File: src/rtl/speed_counter_ctrl.sv
// Switch-selected up/down counter on a single clock, paced by prescaler clock-enables.
// Optional build macro SPEED_RAMP_EN steps the mode one code at a time with a dwell per step.
module speed_counter_ctrl #(
  parameter int CNT_W        = 4,
  parameter int DIV_SLOW     = 20,
  parameter int DIV_MED      = 2,
  parameter int DIV_FAST     = 1,
  parameter int SYNC_STAGES  = 2,
  parameter int DEBOUNCE_CYC = 4,
  parameter int RAMP_CYC     = 100
) (
  input  logic             clk_100mhz,
  input  logic             rst,
  input  logic [1:0]       sw,
  input  logic             dir,
  input  logic             clr,
  output logic [CNT_W-1:0] led,
  output logic             tick,
  output logic [1:0]       mode
);

  localparam int DMAX = (DIV_SLOW > DIV_MED) ?
                        ((DIV_SLOW > DIV_FAST) ? DIV_SLOW : DIV_FAST) :
                        ((DIV_MED  > DIV_FAST) ? DIV_MED  : DIV_FAST);
  localparam int PW   = (DMAX > 1) ? $clog2(DMAX) : 1;
  localparam int SCW  = $clog2(DEBOUNCE_CYC + 1);

  localparam logic [PW-1:0] SLOW_M1 = PW'(DIV_SLOW - 1);
  localparam logic [PW-1:0] MED_M1  = PW'(DIV_MED - 1);
  localparam logic [PW-1:0] FAST_M1 = PW'(DIV_FAST - 1);

  // sw, dir and clr share one synchroniser chain: {clr, dir, sw[1:0]}
  logic [SYNC_STAGES-1:0][3:0] sync_q;
  logic [1:0]                  sw_sync;
  logic                        dir_sync, clr_sync;

  always_ff @(posedge clk_100mhz or negedge rst) begin
    if (!rst) sync_q <= '0;
    else      sync_q <= {sync_q[SYNC_STAGES-2:0], {clr, dir, sw}};
  end

  assign sw_sync  = sync_q[SYNC_STAGES-1][1:0];
  assign dir_sync = sync_q[SYNC_STAGES-1][2];
  assign clr_sync = sync_q[SYNC_STAGES-1][3];

  // Debounce: the reload cycle already counts as the first stable cycle
  logic [1:0]     cand, target;
  logic [SCW-1:0] stab_cnt;

  always_ff @(posedge clk_100mhz or negedge rst) begin
    if (!rst) begin
      cand     <= '0;
      stab_cnt <= '0;
      target   <= '0;
    end else if (sw_sync != cand) begin
      cand     <= sw_sync;
      stab_cnt <= SCW'(1);
      if (DEBOUNCE_CYC == 1) target <= sw_sync;
    end else if (stab_cnt < SCW'(DEBOUNCE_CYC)) begin
      stab_cnt <= stab_cnt + 1'b1;
      if (stab_cnt == SCW'(DEBOUNCE_CYC - 1)) target <= cand;
    end
  end

  logic [1:0] mode_nxt;

`ifdef SPEED_RAMP_EN
  localparam int RW = $clog2(RAMP_CYC + 1);

  typedef enum logic {HOLD, RAMP} state_t;
  state_t        state, state_nxt;
  logic [RW-1:0] ramp_cnt, ramp_nxt;

  function automatic logic [1:0] step_to(input logic [1:0] cur, input logic [1:0] tgt);
    return (tgt > cur) ? cur + 2'd1 : cur - 2'd1;
  endfunction

  always_ff @(posedge clk_100mhz or negedge rst) begin
    if (!rst) begin
      state    <= HOLD;
      ramp_cnt <= '0;
    end else begin
      state    <= state_nxt;
      ramp_cnt <= ramp_nxt;
    end
  end

  // A retarget mid-ramp keeps the dwell count; the next step heads to the new target
  always_comb begin
    state_nxt = state;
    mode_nxt  = mode;
    ramp_nxt  = ramp_cnt;
    case (state)
      HOLD: if (target != mode) begin
        mode_nxt  = step_to(mode, target);
        ramp_nxt  = '0;
        state_nxt = RAMP;
      end
      RAMP: if (mode == target) begin
        state_nxt = HOLD;
      end else if (ramp_cnt == RW'(RAMP_CYC - 1)) begin
        mode_nxt = step_to(mode, target);
        ramp_nxt = '0;
      end else begin
        ramp_nxt = ramp_cnt + 1'b1;
      end
      default: state_nxt = HOLD;
    endcase
  end
`else
  assign mode_nxt = target;
`endif

  always_ff @(posedge clk_100mhz or negedge rst) begin
    if (!rst) mode <= 2'b00;
    else      mode <= mode_nxt;
  end

  logic [PW-1:0] pre;
  logic          pre_hit;

  always_comb begin
    pre_hit = 1'b0;
    case (mode)
      2'b01:   pre_hit = (pre == SLOW_M1);
      2'b10:   pre_hit = (pre == MED_M1);
      2'b11:   pre_hit = (pre == FAST_M1);
      default: pre_hit = 1'b0;
    endcase
  end

  // Prescaler restarts on every mode change so the first tick lands DIV cycles later
  always_ff @(posedge clk_100mhz or negedge rst) begin
    if (!rst) begin
      pre  <= '0;
      led  <= '0;
      tick <= 1'b0;
    end else begin
      if (mode_nxt != mode || mode == 2'b00) pre <= '0;
      else if (pre_hit)                      pre <= '0;
      else                                   pre <= pre + 1'b1;

      if (clr_sync) begin
        led  <= '0;
        tick <= 1'b0;
      end else if (pre_hit) begin
        led  <= dir_sync ? led + CNT_W'(1) : led - CNT_W'(1);
        tick <= 1'b1;
      end else begin
        tick <= 1'b0;
      end
    end
  end

endmodule

File: config.mk
export PLATFORM = asap7
export DESIGN_NAME = speed_counter_ctrl
export DESIGN_NICKNAME = d
export VERILOG_FILES = /design/src/rtl/speed_counter_ctrl.sv
export SDC_FILE = /design/constraint.sdc
export NUM_CORES = 1
export LEC_CHECK = 0
export BUFFER_PORTS_ARGS = -buffer_cell BUFx4_ASAP7_75t_R
export CAP_MARGIN = 20
export CORE_ASPECT_RATIO = 1.4
export CORE_MARGIN = 1
export CORE_UTILIZATION = 45
export CORNER = TC
export DETAILED_ROUTE_END_ITERATION = 10
export MAX_ROUTING_LAYER = M5
export SLEW_MARGIN = 20
export SYNTH_ARGS = -nofsm -noshare
export SYNTH_HDL_FRONTEND = slang
export SYNTH_SLANG_ARGS = --single-unit
File: constraint.sdc
# times in ps, capacitances in fF
create_clock -name clk_100mhz -period 310 [get_ports clk_100mhz]
set_input_delay 77.5 -clock clk_100mhz [delete_from_list [all_inputs] [get_ports clk_100mhz]]
set_output_delay 77.5 -clock clk_100mhz [all_outputs]
set_load 2 [all_outputs]
After elaboration in Yosys (flattened, before gate mapping). Index checks and enable logic that the tools add are counted.

Register bits after elaboration: 27. Input port bits: 6. Output and inout bits: 7. Word-level logic and storage cells: 39.

Add/subtract/negate cells: 4. $lt $le $gt $ge: 1. Equal/unequal tests: 8. Multiplexer cells: 10. Bitwise operators: 1. Reduce and logical (&&, ||, !) cells: 6.

Operator list (count): $mux W4 (3); $mux W5 (2); $mux W3 (2); $add A5 B1 Y5 const B (1); $eq A5 B1 Y1 const B (1); $eq A5 B5 Y1 const B (1); $logic_not A5 Y1 (1); $add A4 B1 Y4 const B (1); $eq A2 B2 Y1 const B (2); $ne A2 B2 Y1 (2); $reduce_bool A2 Y1 (2); $sub A4 B1 Y4 const B (1); $add A3 B1 Y3 const B (1); $eq A3 B2 Y1 const B (1); $lt A3 B3 Y1 const B (1); $pmux W1 S3 (1); $reduce_and A3 Y1 (1); $eq A2 B1 Y1 const B (1); $logic_not A2 Y1 (1); $mux W1 (2); $logic_or A1 B1 Y1 (1); $not A1 Y1 (1).

Depth between registers and ports, before layout. Gate-level depths: netlist (run 1).

Depth after elaboration: 4. Depth in mapped cells: 6. Depth with buffers taken out: 6.

Worst setup path after synthesis (run 1). OpenSTA, ideal clock, no wires.

Path kind: reg2reg. From: register led[0]. To: register led[2]. Library setup time: 8.7 ps. Data arrival time: 238.2 ps. Data required time: 301.3 ps. Setup slack: 63.1 ps. Cell stages (with the launch flop): 7. Buffers on the path: 0. Period minus slack after synthesis: 246.9 ps. Cell sequence: DFFASRHQNx1 -> INVx1 -> FAx1 -> XNOR2x2 -> AND3x1 -> AO21x1 -> OR3x1.

Longest elaborated chain between the ends: 4. Elaborated cells between the ends (all ways): 5. Classes of those cells: 2 x add/sub; 3 x mux.

RTL lines: start, declared (RTL line 17) `output logic [CNT_W-1:0] led,`; start signal, assigned (RTL line 147) `led <= dir_sync ? led + CNT_W'(1) : led - CNT_W'(1);`; $sub A4 B1 Y4 / $add A4 B1 Y4 (equally long branches) (RTL line 147); $mux W4 (*) (RTL line 147); $mux W4 (*) (RTL line 146) `end else if (pre_hit) begin`; $mux W4 (*) (RTL line 143) `if (clr_sync) begin`.

Every way passes the cells marked *; elsewhere a longest branch is shown, timed or not. The select of a mux whose other input is x is not followed. A chain may end at the register's enable or synchronous reset.

Final worst setup path (run 1).
From: register mode[0]. To: output port mode[0].

RTL lines: start, declared (RTL line 19) `output logic [1:0] mode`; start signal, assigned (RTL line 116) `else mode <= mode_nxt;`.

No word-level cell between the ends.

==> flow_summary.toml, run 1 <==
[status]
status = "complete, no violations"

[layout]
drive_gt1_share_pct = 23.1
seqCellArea_um2 = 10.2
nFillCells = 211
syn_to_final_growth_pct = 21.4
multiInputGateArea_um2 = 7.19
final_cells = 216
diodes = 0
postLayoutCellArea_um2 = 22.9
nets = 168
finalCoreUtilization_pct = 56.1

[pwr]
finalPower_mw = 0.320
power_density_mw_per_mm2 = 14000
irDropWorstVdd_v = 0.00779
p_leak_nw = 13.9

[placement]
gp_routability_congestion = 0.519
io_buffers = 12
place_inst = 212
hpwl_um = 209
placed_area_um2 = 22.5
dp_worst_setup_slack_ps = 60.8

[routing]
drt_iter0_markers = 49
dr.pass1.iters = 2
ant_nets = 0
drcViolationCount = 0
via_per_inst = 5.28
wl_per_cell_um = 1.25
vias = 1140
drt-total-wl_um = 269

[floorplan]
num_rows = 28
die-area_um2 = 72.1
die_y_um = 9.66
chipWidth_um = 7.47
start_util_pct = 46.2
core-area_um2 = 40.8
ios = 13

[timing]
timing.hold.ws_ps = 24.8
setup-violations-final = 0
fmax_mhz = 3610
fin_crit_ps = 277
timing.final.crit_share_pct = 89.4
final_max_slew_viol_count = 0
worst_slew_pin_slew_ps = 79.3
setup_slack_ps = 32.9
slew_headroom_pct = 75.2
rsz0062_at_grt = "false"
hold_viol = 0
skew_ps = 5.32
fin_tns_setup_ps = 0

[worst_setup_path]
required_ps = 233
path_buf_inv = 2
crit_chain = "INVx1 > BUFx4"
path_delay_family = "flip-flops"
slowest_stage = "DFFASRHQNx1"
path_max_fanout = 6
critPathCaptureType = "output pin"
max_stage_delay_ps = 85
crit_arrival_ps = 200
path_class = "flop to output pin"
cp-start-kind = "flop"

[synth]
yosysMostFrequentCell = "DFFASRHQNx1"
synth.top_cell.area_share_pct = 54.3
synth-seq-cells = 27
synth_top_flop_cell = "DFFASRHQNx1"
netlist_top_cells_area = "DFFASRHQNx1 54%, INVx1 5.3%, XNOR2x2 4.3%"
synth.yosys.warnings = 1
avgSynthCellArea_um2 = 0.156
syn_area_um2 = 18.9
synth_largest_area_cell = "DFFASRHQNx1"
yosysSeqAreaShare_pct = 54.3
ys_top_cells_by_count = "27 x DFFASRHQNx1, 23 x INVx1, 9 x AND3x1"
synth_cell_type_count = 27
syn_inst = 121
async_flop_share_pct = 100

[clock_tree]
cts_setup_buffers = 0
clock_sinks = 27
cts.hold.buffers_added = 0
cts_tree = "built"
cts.repair.resized = 0
clock_latency_ps = 51
cts_made_buffers = 3
h-tree-depth = 1
cts_root_buf = "BUFx2"
ctsLongestPathBuffers = 2
clkTransAtPathRegs_ps = 46

[global_route]
grt_use_m4_pct = 1.07
grt_start_max_net_pins = 28
grt_pass1_wl_um = 467
grt-busiest-layer = "M3"
grt_overflow = 0
grt_pass1_vias = 1105
track_usage_pct = 6.42
use_m3_pct = 11.0
m2_usage_pct = 9.90

[worst_hold_path]
hp-class = "primary input to flop"

[job]
drv_cap = 0
-- cell families after synthesis --
| logic type | synth area share (%) |
|---|---|
| buf+inv | 7.35 |
| xor+xnor | 6.81 |
| flops | 54.3 |
| simple gates | 24.1 |
| compound gates | 6.19 |
| other cells | 0.232 |
| fa+ha+maj | 1.08 |
-- layer usage --
metal / up-vias / wire length (um)
M7: - / 0
M6: 0 / 0
M5: 0 / 7
M4: 8 / 14
M3: 40 / 147
M2: 646 / 100
M1: 446 / -
-- final cells by class --
type	instances	area share (%)
Clock buffer	4	1.85
Multi-Input combinational cell	67	31.4
Tie cell	27	5.16
Inverter	23	4.39
Tap cell	56	7.13
Sequential cell	27	44.7
Timing Repair Buffer	12	5.35
-- flip-flops by register name, indices dropped and copies added (netlist names) --
name and count:
cand 2, clr_sync 1, dir_sync 1, led 4, mode 2, mode_nxt 2
pre 5, stab_cnt 3, sw_sync 2, sync_q 4, tick 1
-- worst reg2reg max path: cells and delay by family (launching register included) --
family / cells / stage delay, ps
simple gates: 3 / 116
compound gates: 1 / 37
flops: 1 / 99
-- power by group --
group | switching [mW] | total, mW | internal [mW]
combinational | 0.0611 | 0.131 | 0.0701
sequential | 0.0265 | 0.134 | 0.107
clock | 0.0308 | 0.0543 | 0.0236
total | 0.118 | 0.320 | 0.201
-- cell usage in the layout (no fill, tap or decap), types with 2 or more instances in the layout --
cell,instances
AND2x2,4
AND3x1,9
NOR2x1,5
OA21x2,2
TIEHIx1,27
OAI21x1,2
NAND2x1,8
OR2x2,2
OR4x1,3
XNOR2x2,5
OR5x1,3
OA211x2,2
INVx1,23
BUFx2,3
OR3x1,4
DFFASRHQNx1,27
AOI21x1,2
AND5x1,4
XOR2x2,3
AO21x1,3
BUFx4,12
-- final timing paths --
path	start	endpoint	slack, ps	depth (start not counted)
worst min register to register	sync_q[3]$_DFF_PN0_	clr_sync$_DFF_PN0_	44	1
worst max-delay path	mode[0]$_DFF_PN0_	mode[0]	33	2
max in group asynchronous	rst	mode_nxt[0]$_DFFE_PN0P_	260	1
min in group asynchronous	rst	tick$_DFF_PN0_	27	1
worst max register to register	pre[1]$_DFF_PN0_	led[1]$_DFFE_PN0P_	56	4
worst min-delay path	sw[0]	sync_q[0]$_DFF_PN0_	25	1
Note: power is estimated with default switching activity, not from simulation.
==> inputs of run 2 (changes only) <==
--- a/config.mk
+++ b/config.mk
@@ -9,10 +9,11 @@
 export CAP_MARGIN = 20
 export CORE_ASPECT_RATIO = 1.4
 export CORE_MARGIN = 1
-export CORE_UTILIZATION = 45
+export CORE_UTILIZATION = 50
 export CORNER = TC
 export DETAILED_ROUTE_END_ITERATION = 10
 export MAX_ROUTING_LAYER = M5
+export PLACE_DENSITY = 0.71
 export SLEW_MARGIN = 20
 export SYNTH_ARGS = -nofsm -noshare
 export SYNTH_HDL_FRONTEND = slang
==> run 2 against run 1 <==
Critical path depth unchanged. Clock skew decreased by 0.74 ps. Design area decreased by 1.1%. Power decreased by 4.0%. Clock power decreased by 23%. Critical endpoint unchanged. Largest cell class unchanged.
==> flow_summary.toml, run 2 (synthesis gave the netlist of run 1 again) <==
[global_route]
grt-busiest-layer = "M3"
grt_pass1_vias = 1120
m2_usage_pct = 10.8
grt_overflow = 0
grt_start_max_net_pins = 28
grt_pass1_wl_um = 456
track_usage_pct = 6.78
grt_use_m4_pct = 1.34
use_m3_pct = 11.4

[job]
drv_cap = 0

[clock_tree]
clock_sinks = 27
clkTransAtPathRegs_ps = 42
h-tree-depth = 1
cts_tree = "built"
cts_root_buf = "BUFx2"
cts_made_buffers = 3
clock_latency_ps = 50
cts.repair.resized = 0
cts_setup_buffers = 0
cts.hold.buffers_added = 0
ctsLongestPathBuffers = 2

[timing]
fmax_mhz = 3590
setup-violations-final = 0
fin_crit_ps = 279
worst_slew_pin_slew_ps = 79.8
timing.hold.ws_ps = 27.5
skew_ps = 4.58
rsz0062_at_grt = "false"
hold_viol = 0
final_max_slew_viol_count = 0
timing.final.crit_share_pct = 89.8
setup_slack_ps = 31.5
slew_headroom_pct = 75.1
fin_tns_setup_ps = 0

[routing]
dr.pass1.iters = 2
m2_length_um = 97
vias = 1125
via_per_inst = 5.31
ant_nets = 0
drt-total-wl_um = 264
drt_iter0_markers = 26
drcViolationCount = 0
m4_length_um = 14
wl_per_cell_um = 1.25
dr_wl_m3_um = 147

[floorplan]
die_y_um = 9.27
core-area_um2 = 36.0
die-area_um2 = 66.6
ios = 13
chipWidth_um = 7.19
num_rows = 26
start_util_pct = 52.3

[placement]
hpwl_um = 206
gp_routability_congestion = 0.546
io_buffers = 12
dp_worst_setup_slack_ps = 62.1
placed_area_um2 = 22.4

[worst_setup_path]
path_max_fanout = 6
slowest_stage = "DFFASRHQNx1"
crit-reg2reg-launch = "pre[1]$_DFF_PN0_"
cp-start-kind = "flop"
crit_arrival_ps = 201
cp-startpoint = "mode[0]$_DFF_PN0_"
max_stage_delay_ps = 87
crit_chain = "INVx1 > BUFx4"
critPathCaptureType = "output pin"
path_class = "flop to output pin"
required_ps = 233

[layout]
syn_to_final_growth_pct = 20.1
largest_reg_flops = 5
top_regs = "pre x5, led x4, sync_q x4"
postLayoutCellArea_um2 = 22.6
largest-register = "pre"
nFillCells = 189
diodes = 0
drive_gt1_share_pct = 23.1
nets = 168
finalCoreUtilization_pct = 62.9
layout_common_cells = "27 x DFFASRHQNx1, 27 x TIEHIx1, 23 x INVx1, 12 x BUFx4, 9 x AND3x1"

[pwr]
combPwrFrac_pct = 42.5
power_switching_share_pct = 37.8
p_leak_nw = 13.7
power_density_mw_per_mm2 = 13500
p_int_mw = 0.191
pwr-share-clk_pct = 13.6
sequentialPowerShare_pct = 43.9
irDropWorstVdd_v = 0.00459
p_switching_mw = 0.116

[worst_hold_path]
hp-class = "primary input to flop"
min_from = "sw[0]"

[status]
status = "complete, no violations"
==> run 2: cell count changes in the layout (fill, tap and decap cells not counted) <==
| cell | delta |
|---|---|
| BUFx2 | +1 |
| BUFx10 | -1 |
==> run 2: critical path, delay by kind of cell, from the launching register on <==
| family | cells | cell delay (ps) |
|---|---|---|
| buf+inv | 2 | 65 |
| flops | 1 | 86 |
==> run 2: through the flow <==
| stage | cells | total power [mW] |
|---|---|---|
| finish | 212 | 0.307 |
| global route | 212 | 0.318 |
| CTS | 212 | 0.308 |
| detailed placement | 208 | 0.268 |
| global placement | 208 | 0.266 |
| floorplan | 147 | 0.245 |
==> run 2: layout make-up <==
cell class / count / area, um2 / share of cell area, %
sequential: 27 / 10.2 / 45.2
multi-input combinational: 67 / 7.19 / 31.7
tap: 52 / 1.52 / 6.70
timing repair buffer: 12 / 1.22 / 5.41
tie: 27 / 1.18 / 5.22
inverter: 23 / 1.01 / 4.44
clock buffer: 4 / 0.292 / 1.29
==> run 2: power by group through the flow <==
stage | combinational (mW) | sequential, mW | clock (mW)
after floorplan | 0.114 | 0.130 | 0
after global placement | 0.129 | 0.137 | 0
after detailed placement | 0.130 | 0.138 | 0
after CTS | 0.130 | 0.135 | 0.0428
after global routing | 0.136 | 0.137 | 0.0445
final | 0.130 | 0.135 | 0.0417
==> run 2: path summary, 6_finish.rpt <==
path	endpoint	slack, ps	cells after the start
min in group asynchronous	led[2]$_DFFE_PN0P_	28	1
hold / removal	sync_q[0]$_DFF_PN0_	28	1
setup reg to reg	led[1]$_DFFE_PN0P_	57	4
setup / recovery	mode[0]	31	2
max in group asynchronous	mode[1]$_DFF_PN0_	254	1
hold reg to reg	dir_sync$_DFF_PN0_	45	1
==> run 2: per-layer routing <==
layer / vias up / share of wire, %
M1: 446 / -
M2: 634 / 37
M3: 38 / 56
M4: 7 / 5.3
M5: 0 / 1.5
M6: 0 / 0
M7: - / 0
==> inputs of run 3 (changes only) <==
--- a/config.mk
+++ b/config.mk
@@ -5,7 +5,7 @@
 export SDC_FILE = /design/constraint.sdc
 export NUM_CORES = 1
 export LEC_CHECK = 0
-export BUFFER_PORTS_ARGS = -buffer_cell BUFx4_ASAP7_75t_R
+export BUFFER_PORTS_ARGS = -buffer_cell BUFx2_ASAP7_75t_R
 export CAP_MARGIN = 20
 export CORE_ASPECT_RATIO = 1.4
 export CORE_MARGIN = 1
==> run 3 against run 2 <==
Fmax increased by 0.61%. Wire length increased by 3.4%. Via count about the same. Combinational power decreased by 5%. Flip-flop and latch count unchanged. Clock skew increased by 1.4 ps. Critical path depth unchanged. Non-clock buffer count unchanged. Hold slack got worse by 12 ps. Core utilization decreased by 0.93 points. Largest cell class unchanged.
==> flow_summary.toml, run 3 (synthesis gave the netlist of run 1 again) <==
[status]
status = "complete, no violations"

[floorplan]
chipWidth_um = 7.19
core-area_um2 = 36.0
num_rows = 26
start_util_pct = 52.3
ios = 13
die_y_um = 9.27
die-area_um2 = 66.6

[global_route]
grt-busiest-layer = "M3"
grt_pass1_vias = 1163
m2_usage_pct = 10.6
use_m3_pct = 12.2
grt_pass1_wl_um = 476
grt_use_m4_pct = 1.47
grt_overflow = 0
grt_start_max_net_pins = 28
track_usage_pct = 7.12

[timing]
hold_viol = 0
rsz0062_at_grt = "false"
fin_crit_ps = 277
timing.final.crit_share_pct = 89.3
slew_headroom_pct = 64.1
fin_tns_setup_ps = 0
setup-violations-final = 0
setup_slack_ps = 33.2
skew_ps = 5.97
fmax_mhz = 3610
worst_slew_pin_slew_ps = 115
final_max_slew_viol_count = 0

[routing]
drt-total-wl_um = 273
drcViolationCount = 0
vias = 1124
drt_iter0_markers = 17
wl_per_cell_um = 1.29
dr.pass1.iters = 2
via_per_inst = 5.30
ant_nets = 0

[clock_tree]
cts_tree = "built"
cts_setup_buffers = 0
h-tree-depth = 1
cts.hold.buffers_added = 0
clock_latency_ps = 53
cts.repair.resized = 0
clkTransAtPathRegs_ps = 48
clock_sinks = 27
cts_made_buffers = 3
ctsLongestPathBuffers = 2
cts_root_buf = "BUFx2"

[worst_setup_path]
required_ps = 233
cp-start-kind = "flop"
r2r_setup_slack_ps = 56
path_class = "flop to output pin"
critPathCaptureType = "output pin"
crit-reg2reg-launch = "led[0]$_DFFE_PN0P_"
reg2reg_to = "led[2]$_DFFE_PN0P_"
path_max_fanout = 6
crit_arrival_ps = 199
crit_chain = "INVx1 > BUFx2"
max_stage_delay_ps = 87
slowest_stage = "DFFASRHQNx1"
reg2reg_depth = 6

[layout]
largest_reg_flops = 5
nets = 168
nFillCells = 221
postLayoutCellArea_um2 = 22.3
largest-register = "pre"
top_regs = "pre x5, led x4, sync_q x4"
syn_to_final_growth_pct = 18.3
drive_gt1_share_pct = 23.1
layout_common_cells = "27 x DFFASRHQNx1, 27 x TIEHIx1, 23 x INVx1, 15 x BUFx2, 9 x AND3x1"
diodes = 0

[placement]
io_buffers = 12
hpwl_um = 215
dp_worst_setup_slack_ps = 59.2
gp_routability_congestion = 0.524
placed_area_um2 = 22.0

[worst_hold_path]
min_delay_worst_endpoint = "sync_q[2]$_DFF_PN0_"
min_from = "dir"
hold_depth = 1
hp-class = "primary input to flop"

[pwr]
irDropWorstVdd_v = 0.00443
p_leak_nw = 13.0
power_density_mw_per_mm2 = 13500
finalPower_mw = 0.302

[job]
drv_cap = 0
==> run 3: metal layers <==
layer | wire [um] | part of all wire (%) | up-vias
M7 | 0 | 0 | -
M6 | 0 | 0 | 0
M5 | 8 | 2.9 | 0
M4 | 15 | 5.5 | 7
M3 | 156 | 57 | 40
M2 | 92 | 34 | 631
M1 | - | - | 446
==> run 3: how the worst max path moves through the flow <==
stage | slack, ps | start | endpoint
detailed placement | 59 | led[0]$_DFFE_PN0P_ | led[2]$_DFFE_PN0P_
global placement | 64 | led[0]$_DFFE_PN0P_ | led[2]$_DFFE_PN0P_
floorplan | 63 | led[0]$_DFFE_PN0P_ | led[2]$_DFFE_PN0P_
finish | 33 | mode[0]$_DFF_PN0_ | mode[0]
global route | 27 | mode[0]$_DFF_PN0_ | mode[0]
CTS | 33 | mode[0]$_DFF_PN0_ | mode[0]
==> run 3: final cells by class <==
cell class | count | area, um2 | share of cell area [%]
multi-input combinational | 67 | 7.19 | 32.2
tap | 52 | 1.52 | 6.80
clock buffer | 3 | 0.219 | 0.980
tie | 27 | 1.18 | 5.29
sequential | 27 | 10.2 | 45.9
inverter | 23 | 1.01 | 4.51
clock inverter | 1 | 0.0875 | 0.392
timing repair buffer | 12 | 0.875 | 3.92
==> run 3: power by group <==
group | internal (mW) | switching [mW] | total [mW] | leakage (nW)
clock | 0.0117 | 0.0317 | 0.0434 | 0.307
combinational | 0.0630 | 0.0610 | 0.124 | 8.14
sequential | 0.107 | 0.0273 | 0.135 | 4.52
==> run 3: critical path, delay by kind of cell (launching register included) <==
family | cells | cell delay (ps)
buf+inv | 2 | 60
flops | 1 | 87
==> run 3: stage by stage <==
stage / hold WS (ps) / utilization [%] / std cells
floorplan: 46.6 / - / 147
global placement: 46.8 / 61.1 / 208
detailed placement: 47.3 / 61.1 / 208
CTS: 14.1 / 61.9 / 212
global route: 10.1 / 61.9 / 212
finish: 15.4 / 61.9 / 212
